**config.mk**
```make
export PLATFORM = ihp-sg13g2
export DESIGN_NAME = matrix_mult_engine
export DESIGN_NICKNAME = d
export VERILOG_FILES = /design/src/rtl/matrix_mult_engine.sv
export SDC_FILE = /design/constraint.sdc
export NUM_CORES = 1
export LEC_CHECK = 0
export ABC_AREA = 1
export BUFFER_PORTS_ARGS = -buffer_cell sg13g2_buf_2
export CAP_MARGIN = 0
export CORE_MARGIN = 18
export CORE_UTILIZATION = 62
export CTS_CLUSTER_SIZE = 7
export DETAILED_ROUTE_END_ITERATION = 10
export GPL_TIMING_DRIVEN = 0
export HOLD_SLACK_MARGIN = 0.02
export PLACE_DENSITY = 0.92
export RECOVER_POWER = 25
export SLEW_MARGIN = 25
export SYNTH_ARGS = -nofsm -noshare
export SYNTH_HDL_FRONTEND = slang
export SYNTH_SLANG_ARGS = --single-unit
```
**constraint.sdc**
```tcl
create_clock -name clk -period 5.27 [get_ports clk]
set_input_delay 0.7905 -clock clk [delete_from_list [all_inputs] [get_ports clk]]
set_output_delay 0.7905 -clock clk [all_outputs]
set_load 0.01 [all_outputs]
```
**src/rtl/matrix_mult_engine.sv**
```systemverilog
// Streaming matrix multiplier: buffers A then B from one input stream, then
// computes C = A x B with a single MAC and streams C out row-major.
module matrix_mult_engine #(
    parameter int ROWS_A            = 8,
    parameter int COLS_A            = 8,
    parameter int COLS_B            = 8,
    parameter int INPUT_DATA_WIDTH  = 8,
    parameter int OUTPUT_DATA_WIDTH = 32
) (
    input  logic                         clk,
    input  logic                         rst_n,
    input  logic                         signed_mode,
    input  logic [INPUT_DATA_WIDTH-1:0]  in_data,
    input  logic                         in_valid,
    output logic                         in_ready,
    output logic [OUTPUT_DATA_WIDTH-1:0] out_data,
    output logic                         out_valid,
    input  logic                         out_ready,
    output logic                         out_last,
    output logic                         busy,
    output logic                         done
);
    localparam int W   = INPUT_DATA_WIDTH;
    localparam int OW  = OUTPUT_DATA_WIDTH;
    localparam int PW  = 2*W + 2;
    localparam int NA  = ROWS_A*COLS_A;
    localparam int NB  = COLS_A*COLS_B;
    localparam int AAW = (NA > 1) ? $clog2(NA) : 1;
    localparam int BAW = (NB > 1) ? $clog2(NB) : 1;
    localparam int LW  = (AAW > BAW) ? AAW : BAW;
    localparam int IW  = (ROWS_A > 1) ? $clog2(ROWS_A) : 1;
    localparam int KW  = (COLS_A > 1) ? $clog2(COLS_A) : 1;
    localparam int JW  = (COLS_B > 1) ? $clog2(COLS_B) : 1;

    typedef enum logic [2:0] {IDLE, LOAD_A, LOAD_B, COMPUTE, OUTPUT} state_t;

    state_t          state, state_nxt;
    logic [W-1:0]    a_mem [NA];
    logic [W-1:0]    b_mem [NB];
    logic [LW-1:0]   ld_cnt;
    logic [IW-1:0]   i_cnt;
    logic [KW-1:0]   k_cnt;
    logic [JW-1:0]   j_cnt;
    logic            sm_q;
    logic [OW-1:0]   acc, sum;
    logic [W-1:0]    a_op, b_op;
    logic signed [W:0]    a_x, b_x;
    logic signed [PW-1:0] prod;
    logic            in_hs, out_hs, a_last, b_last, i_last, j_last, k_last;

    assign in_hs  = in_valid & in_ready;
    assign out_hs = out_valid & out_ready;
    assign busy   = (state != IDLE);
    assign a_last = (ld_cnt == LW'(NA-1));
    assign b_last = (ld_cnt == LW'(NB-1));
    assign i_last = (i_cnt == IW'(ROWS_A-1));
    assign j_last = (j_cnt == JW'(COLS_B-1));
    assign k_last = (k_cnt == KW'(COLS_A-1));

    // One extra bit per operand lets a single signed multiplier serve both
    // modes: the top bit is the sign in signed mode and zero otherwise.
    always_comb begin
        a_op = a_mem[AAW'(32'(i_cnt) * COLS_A + 32'(k_cnt))];
        b_op = b_mem[BAW'(32'(k_cnt) * COLS_B + 32'(j_cnt))];
        a_x  = {sm_q & a_op[W-1], a_op};
        b_x  = {sm_q & b_op[W-1], b_op};
        prod = PW'(a_x) * PW'(b_x);
        sum  = ((k_cnt == '0) ? '0 : acc) + OW'(prod);
    end

    always_ff @(posedge clk or negedge rst_n) begin
        if (!rst_n) state <= IDLE;
        else        state <= state_nxt;
    end

    always_comb begin
        state_nxt = state;
        unique case (state)
            IDLE:    if (in_hs) state_nxt = (NA == 1) ? LOAD_B : LOAD_A;
            LOAD_A:  if (in_hs && a_last) state_nxt = LOAD_B;
            LOAD_B:  if (in_hs && b_last) state_nxt = COMPUTE;
            COMPUTE: if (k_last) state_nxt = OUTPUT;
            OUTPUT:  if (out_hs) state_nxt = (i_last && j_last) ? IDLE : COMPUTE;
            default: state_nxt = IDLE;
        endcase
    end

    // Operand buffers carry no reset; stale contents are overwritten per job.
    always_ff @(posedge clk) begin
        if (in_hs && state != LOAD_B) a_mem[AAW'(ld_cnt)] <= in_data;
        if (in_hs && state == LOAD_B) b_mem[BAW'(ld_cnt)] <= in_data;
    end

    always_ff @(posedge clk or negedge rst_n) begin
        if (!rst_n) begin
            ld_cnt    <= '0;
            i_cnt     <= '0;
            j_cnt     <= '0;
            k_cnt     <= '0;
            acc       <= '0;
            sm_q      <= 1'b0;
            in_ready  <= 1'b0;
            out_valid <= 1'b0;
            out_data  <= '0;
            out_last  <= 1'b0;
            done      <= 1'b0;
        end else begin
            in_ready <= (state_nxt == IDLE) || (state_nxt == LOAD_A) || (state_nxt == LOAD_B);
            done     <= 1'b0;
            unique case (state)
                IDLE: if (in_hs) begin
                    sm_q   <= signed_mode;
                    ld_cnt <= (NA == 1) ? '0 : LW'(1);
                end
                LOAD_A: if (in_hs) ld_cnt <= a_last ? '0 : ld_cnt + LW'(1);
                LOAD_B: if (in_hs) ld_cnt <= b_last ? '0 : ld_cnt + LW'(1);
                COMPUTE: begin
                    acc <= sum;
                    if (k_last) begin
                        k_cnt     <= '0;
                        out_data  <= sum;
                        out_valid <= 1'b1;
                        out_last  <= i_last && j_last;
                    end else begin
                        k_cnt <= k_cnt + KW'(1);
                    end
                end
                OUTPUT: if (out_hs) begin
                    out_valid <= 1'b0;
                    out_last  <= 1'b0;
                    if (j_last) begin
                        j_cnt <= '0;
                        i_cnt <= i_last ? '0 : i_cnt + IW'(1);
                        done  <= i_last;
                    end else begin
                        j_cnt <= j_cnt + JW'(1);
                    end
                end
                default: ;
            endcase
        end
    end
endmodule

```
Word level (Yosys, flattened, before mapping)
Memories as Yosys holds them, arrays and structs flattened. Index checks and enable logic that the tools add are counted.

Output and inout port bits: 37. Memories kept: 2. Bits in writable memories: 1024. Flip-flop bits (word level): 87.

Memory list: a_mem (depth 64, width 8, read ports 1, clocked after Yosys merged registers in 0, wr ports 1, line 38) `logic [W-1:0] a_mem [NA];`; b_mem (depth 64, width 8, read ports 1, clocked after Yosys merged registers in 0, wr ports 1, line 39) `logic [W-1:0] b_mem [NB];`.

$mul: 1. Bitwise gates (word level): 4. Eq/ne operators: 15. Add/sub/neg operators: 7. Muxes and demuxes: 27. Reductions and logical operators: 19.

Operator list (count): $add 32x32->32 (1); $mux 32 (1); $mux 3 (8); $mul 9x9->18 (1); $mux 6 (3); $pmux 3 s5 (1); $add 6x3->6 (2); $eq 3x3->1 const B (4); $pmux 6 s2 (1); $mux 1 (10); $add 3x1->3 const B (3); $eq 3x2->1 const B (3); $logic_not 3->1 (3); $reduce_and 3->1 (3); $add 6x1->6 const B (1); $eq 3x1->1 const B (2); $eq 6x6->1 const B (1); $ne 2x2->1 const B (3); $reduce_and 2->1 (3); $and 1x1->1 (4); $logic_and 1x1->1 (4); $pmux 1 s2 (2); $reduce_bool 2->1 (2); $ne 3x2->1 const B (1); other kinds (5) (6).

Depth between registers and ports, before layout
Gate-level depths: netlist of run 1.

Depth after elaboration: 8. Mapped depth: 67. Gate-level depth less buffers: 64.

Least setup slack after synthesis of run 1
OpenSTA, ideal clock, no wires.

Kind: register to register. Start point: register j_cnt[1]. End point: register out_data[30]. Arrival time: 4.405 ns. Setup slack: 0.741 ns. Required time: 5.146 ns. Period minus slack after synthesis: 4.529 ns. Cell stages (with the launch flop): 56. Cell sequence: dfrbpq_1 > buf_16 > nand2_2 > buf_8 > inv_4 > buf_16 > buf_16 > a21oi_1 > nand3_1 > nand3_1 > nand3_1 > nand2_1 > buf_4 > nor2b_2 > buf_8 > buf_8 > inv_4 > nor2_2 > [... 20 more ...] > xnor2_1 > nand4_1 > nand2_2 > nand3_1 > nand2_2 > nand3_1 > nand2_2 > nand3_1 > nand2_2 > nand3_1 > nand2_2 > nand3_1 > nand2_2 > nand3_1 > nand2_1 > nand2_2 > nand3_1 > o21ai_1.

Word-level cells in the longest chain between the ends: 5.

Ends and longest elaborated chain: start, declared (line 43) `logic [JW-1:0] j_cnt;`; start signal, assigned (line 136) `j_cnt <= j_cnt + JW'(1);`; $add 6x3->6 * (line 64) `b_op = b_mem[BAW'(32'(k_cnt) * COLS_B + 32'(j_cnt))];`; $mem_v2 64x8 *; $and 1x1->1 (line 66) `b_x = {sm_q & b_op[W-1], b_op};`; $mul 9x9->18 * (line 67) `prod = PW'(a_x) * PW'(b_x);`; $add 32x32->32 * (line 68) `sum = ((k_cnt == '0) ? '0 : acc) + OW'(prod);`; end signal, assigned (line 121) `out_data <= sum;`; end, declared (line 16) `output logic [OUTPUT_DATA_WIDTH-1:0] out_data,`.

Mark *: on every way between the ends. The rest lies on a longest branch, timed or not. A chain may end at the register's enable or synchronous reset.

Worst setup path after layout of run 1
Start point: register i_cnt[1]. End point: register out_data[31].

Word-level cells in the longest chain between the ends: 5.

Ends and longest elaborated chain: start, declared (line 41) `logic [IW-1:0] i_cnt;`; start signal, assigned (line 133) `i_cnt <= i_last ? '0 : i_cnt + IW'(1);`; $add 6x3->6 * (line 63) `a_op = a_mem[AAW'(32'(i_cnt) * COLS_A + 32'(k_cnt))];`; $mem_v2 64x8 *; $and 1x1->1 (line 65) `a_x = {sm_q & a_op[W-1], a_op};`; $mul 9x9->18 * (line 67); $add 32x32->32 * (line 68).

Marked as above.

==> results of run 1 <==
==> synth_stat cells, drive strengths merged <==
library cell	instances
a21oi	293
and2	27
or2	1
a221oi	3
xor2	46
nor2	301
xnor2	96
o21ai	1101
buf	642
nand2	1871
inv	183
and3	3
mux2	3
nor4	3
nand3b	9
nand3	517
nor2b	129
tiehi	1
dfrbpq	1111
nand4	56
a22oi	130
nor3	24
nand2b	239
a21o	20
==> worst paths after layout <==
check	from	end	slack [ps]	cells past startpoint
setup / recovery	i_cnt[1]	out_data[31]	-1960	58
hold / removal	a_mem[27][6]	a_mem[27][6]	290	2
setup reg to reg	i_cnt[1]	out_data[31]	-1960	58
hold reg to reg	a_mem[27][6]	a_mem[27][6]	290	2
max in group asynchronous	rst_n	out_data[10]	3130	6
min in group asynchronous	rst_n	i_cnt[1]	950	2
==> worst max-delay path, delay by kind of cell, from the launching register on <==
family | cells | cell delay (ps)
buffers and inverters | 10 | 1500
flip-flops | 1 | 220
AND/OR/NAND/NOR | 41 | 4160
AO/OA/AOI/OAI | 3 | 440
XOR/XNOR | 4 | 740
==> per-layer routing <==
layer   track usage [%]  up-vias  wire length [um]
Metal1                -    26400                 -
Metal2             57.9    33600            154000
Metal3             36.0    13900            159000
Metal4             17.8     3740            144000
Metal5             2.32        -             31700
==> area by class of cell <==
| class | count | area (um2) |
|---|---|---|
| flip-flops and latches | 1111 | 54400 |
| diodes | 5 | 27.2 |
| multi-input cells | 4872 | 42600 |
| plain buffers | 633 | 8050 |
| clock buffers | 209 | 9480 |
| clock inverters | 1 | 7.26 |
| inverters | 183 | 1150 |
| tie cells | 1024 | 7430 |
| fillers | 4771 | 35300 |
| repair buffers | 808 | 9270 |
==> timing repair <==
action                                  CTS  global route
pin swaps                               174           143
endpoints found under the setup margin   54            44
setup buffers                           348           105
gates resized for setup                 554           140
==> state kept, by name, indices dropped and copies added (netlist names), 3 cells and up <==
signal / flops
a_mem: 512
b_mem: 512
acc: 32
out_data: 32
ld_cnt: 6
i_cnt: 3
j_cnt: 3
k_cnt: 3
state: 3
==> logic make-up after synthesis <==
family | count (synthesis) | synth area share (%)
other | 1 | 0.00691
buffers and inverters | 825 | 8.17
and+or+nand+nor | 3180 | 24.3
xor gates and xnor gates | 142 | 1.96
AOI/OAI and AO/OA | 1547 | 13.7
DFF | 1111 | 51.8
muxes | 3 | 0.0518
==> report_power, final <==
| group | switching [mW] | internal [mW] | total, mW |
|---|---|---|---|
| clock network | 3.26 | 5.78 | 9.05 |
| registers | 0.826 | 13.6 | 14.4 |
| logic | 4.02 | 1.93 | 5.95 |
| total | 8.11 | 21.3 | 29.4 |
==> per-stage QoR <==
step,hold slack (ps),instance area [um2],total power [mW]
after floorplan,266,112000,16.5
after global placement,275,113000,17.8
after detailed placement,279,116000,18.3
after CTS,287,132000,27.5
after global routing,300,132000,29.2
final,289,132000,29.4
==> impl_metrics.ini, run 1 <==
[run_status]
outcome = finished with violations
violations = max-fanout violations, negative setup slack

[worst_setup_path]
cp.arrival_ps = 7540
crit_path_frequent_cell = nand2_2
worstSetupPathType = reg2reg
critPathRequiredTime_ps = 5570
critPathCaptureType = register
worstPathMaxFanout = 8
crit_path_max_incr_delay_ps = 340
cp_slowest_cell = buf_1
start_kind = register

[sta]
finalSetupViolCount = 46
rsz0062_at_grt = yes
drv_fanout = 3
skew_ps = 20.6
fin_tns_setup_ps = -51490
post-route-period-util_pct = 137
slew_violations = 0
max_slew.worst_pin.slew_ps = 634
finalHoldViolations = 0
setup_ws_ps = -1960
min_period_ps = 7230
max_slew_margin_pct = 74.7
max_freq_mhz = 138

[clock_tree]
numCtsBuffers = 208
clock_path_buffers = 4
tritoncts = done
cts-root-buf = buf_16
clk_pin_slew_worst_paths_ps = 30
htree_num_levels = 5
clock-sinks = 1111
insertion_delay_ps = 440
cts_hold_buf = 0

[drt]
routedWlPerCell_um = 55.2
via_count = 77600
via_per_inst = 8.77
drt_iter0_drc = 16500
ant_nets = 0
wl_mm = 489
first_pass_iters = 8
drc_errors = 0

[cells_and_area]
area_growth_pct = 26.1
finalNetCount = 8854
layout_common_cells = 1733 x nand2_1, 1107 x dfrbpq_1, 1101 x o21ai_1
stdcell_count = 8846
fin_util_pct = 79.0
layout-drive-gt1-share_pct = 10.6
mostFrequentLayoutCell = nand2_1

[placement]
place.gp.congestion = 0.614
dp_hpwl_mm = 253
dp_cells = 8333
portBuffers = 49
place_ws_ps = -2530

[yosys]
yosysTopAreaCellShare_pct = 51.8
synth.area.top_cells = dfrbpq_1 52%, nand2_1 12%, o21ai_1 9.5%
yosys.area.top_type = dfrbpq_1
ys_ff_latch = 1111
ys_types = 38
yosysWarnings = 1
syn_area_per_cell_um2 = 15.4
seq_area_frac_synth_pct = 51.8
synthesis.area_mm2 = 0.105
syn_inst = 6809

[floorplan]
core_mm2 = 0.168
taps = 0
die-area_mm2 = 0.200
fp.dieW_um = 448
io_pins = 50
die_h_um = 448
rows = 108
start_util_pct = 62.6

[grt]
grt_antenna_before_repair = 0
grt_max_degree = 17
grt_pass1_vias = 65000
grt.total_usage_pct = 27.6
gr-total-overflow = 0
grt_pass1_wl_mm = 610

[power_and_ir_drop]
p_per_area_mw_per_mm2 = 222
ir_drop_mv = 5.19
leakage_nw = 3630

[flow_run]
drv_cap = 0

[hold_path]
hp-class = reg2reg
Power figures use the tool's default switching activity.
==> run 2, diff against run 1 <==
- CORE_UTILIZATION: 62 -> 56
- PLACE_DENSITY: 0.92 -> 0.88
- clock period: 5.27 -> 6.12 ns (I/O delays scaled with it)
==> run 2 against run 1 <==
Effect of this change:
- sequential power shrank 15%
- register-to-register slack gained 1700 ps
- non-clock buffer count shrank 122
- utilization shrank 9.1 points
- highest routed layer unchanged
- the flow still finishes with violations (max-fanout violations, negative setup slack)
- largest cell class unchanged
- cell count shrank 1.4%
- combinational power shrank 30%
- count of clock-buffer cells in the layout is the same
- first-iteration DRC count shrank 43%
- critical path depth grew 7
- sequential share of layout area grew 0.72 points
- global-route usage shrank 8.0 points
- critical path type unchanged
==> impl_metrics.ini, run 2 (synthesized netlist as in run 1, its figures left out) <==
[clock_tree]
clock_path_buffers = 4
htree_num_levels = 5
clock-sinks = 1111
insertion_delay_ps = 430
tritoncts = done
cts-root-buf = buf_16
clk_pin_slew_worst_paths_ps = 30
numCtsBuffers = 208

[floorplan]
rows = 114
die_h_um = 469
io_pins = 50
die-area_mm2 = 0.220
core_mm2 = 0.186
start_util_pct = 56.4
fp.dieW_um = 469
taps = 0

[sta]
slew_violations = 0
rsz0062_at_grt = yes
finalSetupViolCount = 10
drv_fanout = 1
finalHoldViolations = 0
setup_ws_ps = -226
min_period_ps = 6350
max_slew.worst_pin.slew_ps = 589
max_freq_mhz = 158
post-route-period-util_pct = 104
max_slew_margin_pct = 76.5
skew_ps = 19.8

[grt]
grt_max_degree = 17
gr-total-overflow = 0
grt.total_usage_pct = 19.5
grt_antenna_before_repair = 0
grt_pass1_wl_mm = 478
grt_pass1_vias = 54900

[worst_setup_path]
critPathCaptureType = register
rr_worst_depth = 65
start_kind = register
crit_path_frequent_cell = nand2_2
cp_slowest_cell = dfrbpq_2
critPathRequiredTime_ps = 6400
worstSetupPathType = reg2reg
worstPathMaxFanout = 8
crit_path_max_incr_delay_ps = 270
cp.arrival_ps = 6630

[power_and_ir_drop]
p_per_area_mw_per_mm2 = 183
power.total_mw = 23.9
ir_drop_mv = 4.66
leakage_nw = 4660

[drt]
first_pass_iters = 6
route.metal3.wl_mm = 142
dr_wl_metal4_mm = 85.0
via_per_inst = 7.46
wl_mm = 378
ant_nets = 0
wl_metal2_mm = 136
drc_errors = 0
drt_iter0_drc = 9463
routedWlPerCell_um = 43.3
via_count = 65000

[placement]
dp_cells = 8331
place.gp.congestion = 0.569
dp_hpwl_mm = 253
portBuffers = 49

[hold_path]
hold_depth = 2
hp-class = reg2reg

[cells_and_area]
finalNetCount = 8732
fill_cells = 7442
layout_common_cells = 1766 x nand2_1, 1109 x dfrbpq_1, 1101 x o21ai_1
reg.largest.list = a_mem x512, b_mem x512
mostFrequentLayoutCell = nand2_1
stdcell_count = 8719
layout-drive-gt1-share_pct = 10.0
num_antenna_cells = 0
area_growth_pct = 23.9

[run_status]
violations = max-fanout violations, negative setup slack
outcome = finished with violations

[flow_run]
drv_cap = 0
[run 2: cell types whose count changed in the layout (fill, tap and decap cells not counted), moves of 11 or more]
cell / before / now
a21oi_2: 38 / 19
buf_4: 71 / 87
buf_1: 1009 / 887
a21oi_1: 255 / 274
nor2_2: 58 / 47
nor2_1: 243 / 254
nand2_2: 138 / 105
buf_16: 298 / 266
buf_2: 102 / 120
nand2_1: 1733 / 1766
[run 2: through the flow]
stage	worst slack, ps	TNS [ps]	util [%]	instance area, um2	hold WS, ps
2_1_floorplan	1590	0	-	112000	266
4_1_cts	4.93	0	68.2	127000	286
3_5_place_dp	-1820	-44700	62.3	116000	278
3_3_place_gp	418	0	60.6	113000	275
5_1_grt	-561	-5940	69.8	130000	296
6_report	-226	-1240	69.8	130000	285
[run 2: timing repair]
action	CTS	global route
pin swaps	60	128
endpoints found under the setup margin	44	16
gates cloned	0	0
setup buffers	46	137
hold buffers	0	0
gates resized for setup	287	245
[run 2: worst paths after layout]
kind	from	end	slack [ps]
min reg2reg	b_mem[41][3]	b_mem[41][3]	290
min in group asynchronous	rst_n	i_cnt[0]	1080
max in group asynchronous	rst_n	out_data[28]	4090
min	b_mem[41][3]	b_mem[41][3]	290
max	j_cnt[0]	out_data[30]	-230
max reg2reg	j_cnt[0]	out_data[30]	-230
[run 2: area by class of cell]
type / count / area (um2) / share of cell area, %
repair buffers: 684 / 7500 / 5.76
inverters: 183 / 1140 / 0.878
flip-flops and latches: 1111 / 54400 / 41.8
plain buffers: 635 / 7840 / 6.02
multi-input cells: 4872 / 42300 / 32.5
clock inverters: 1 / 7.26 / 0.00558
clock buffers: 209 / 9480 / 7.28
tie cells: 1024 / 7430 / 5.71
[run 2: layer usage]
layer / part of all wire (%) / GRT usage [%]
Metal2: 36 / 42.3
Metal3: 38 / 28.6
Metal4: 23 / 7.90
Metal5: 3.9 / 1.24
[run 2: where the power goes]
part | internal, mW | switching [mW]
registers | 11.7 | 0.520
clock network | 4.97 | 2.52
logic | 1.44 | 2.75
[run 2: critical path: cells and delay by family, from the launching register on]
| family | cells | cell delay, ps |
|---|---|---|
| compound gates | 3 | 360 |
| buf+inv | 12 | 1240 |
| simple gates | 49 | 4210 |
| flops | 1 | 270 |
| xor+xnor | 1 | 90 |
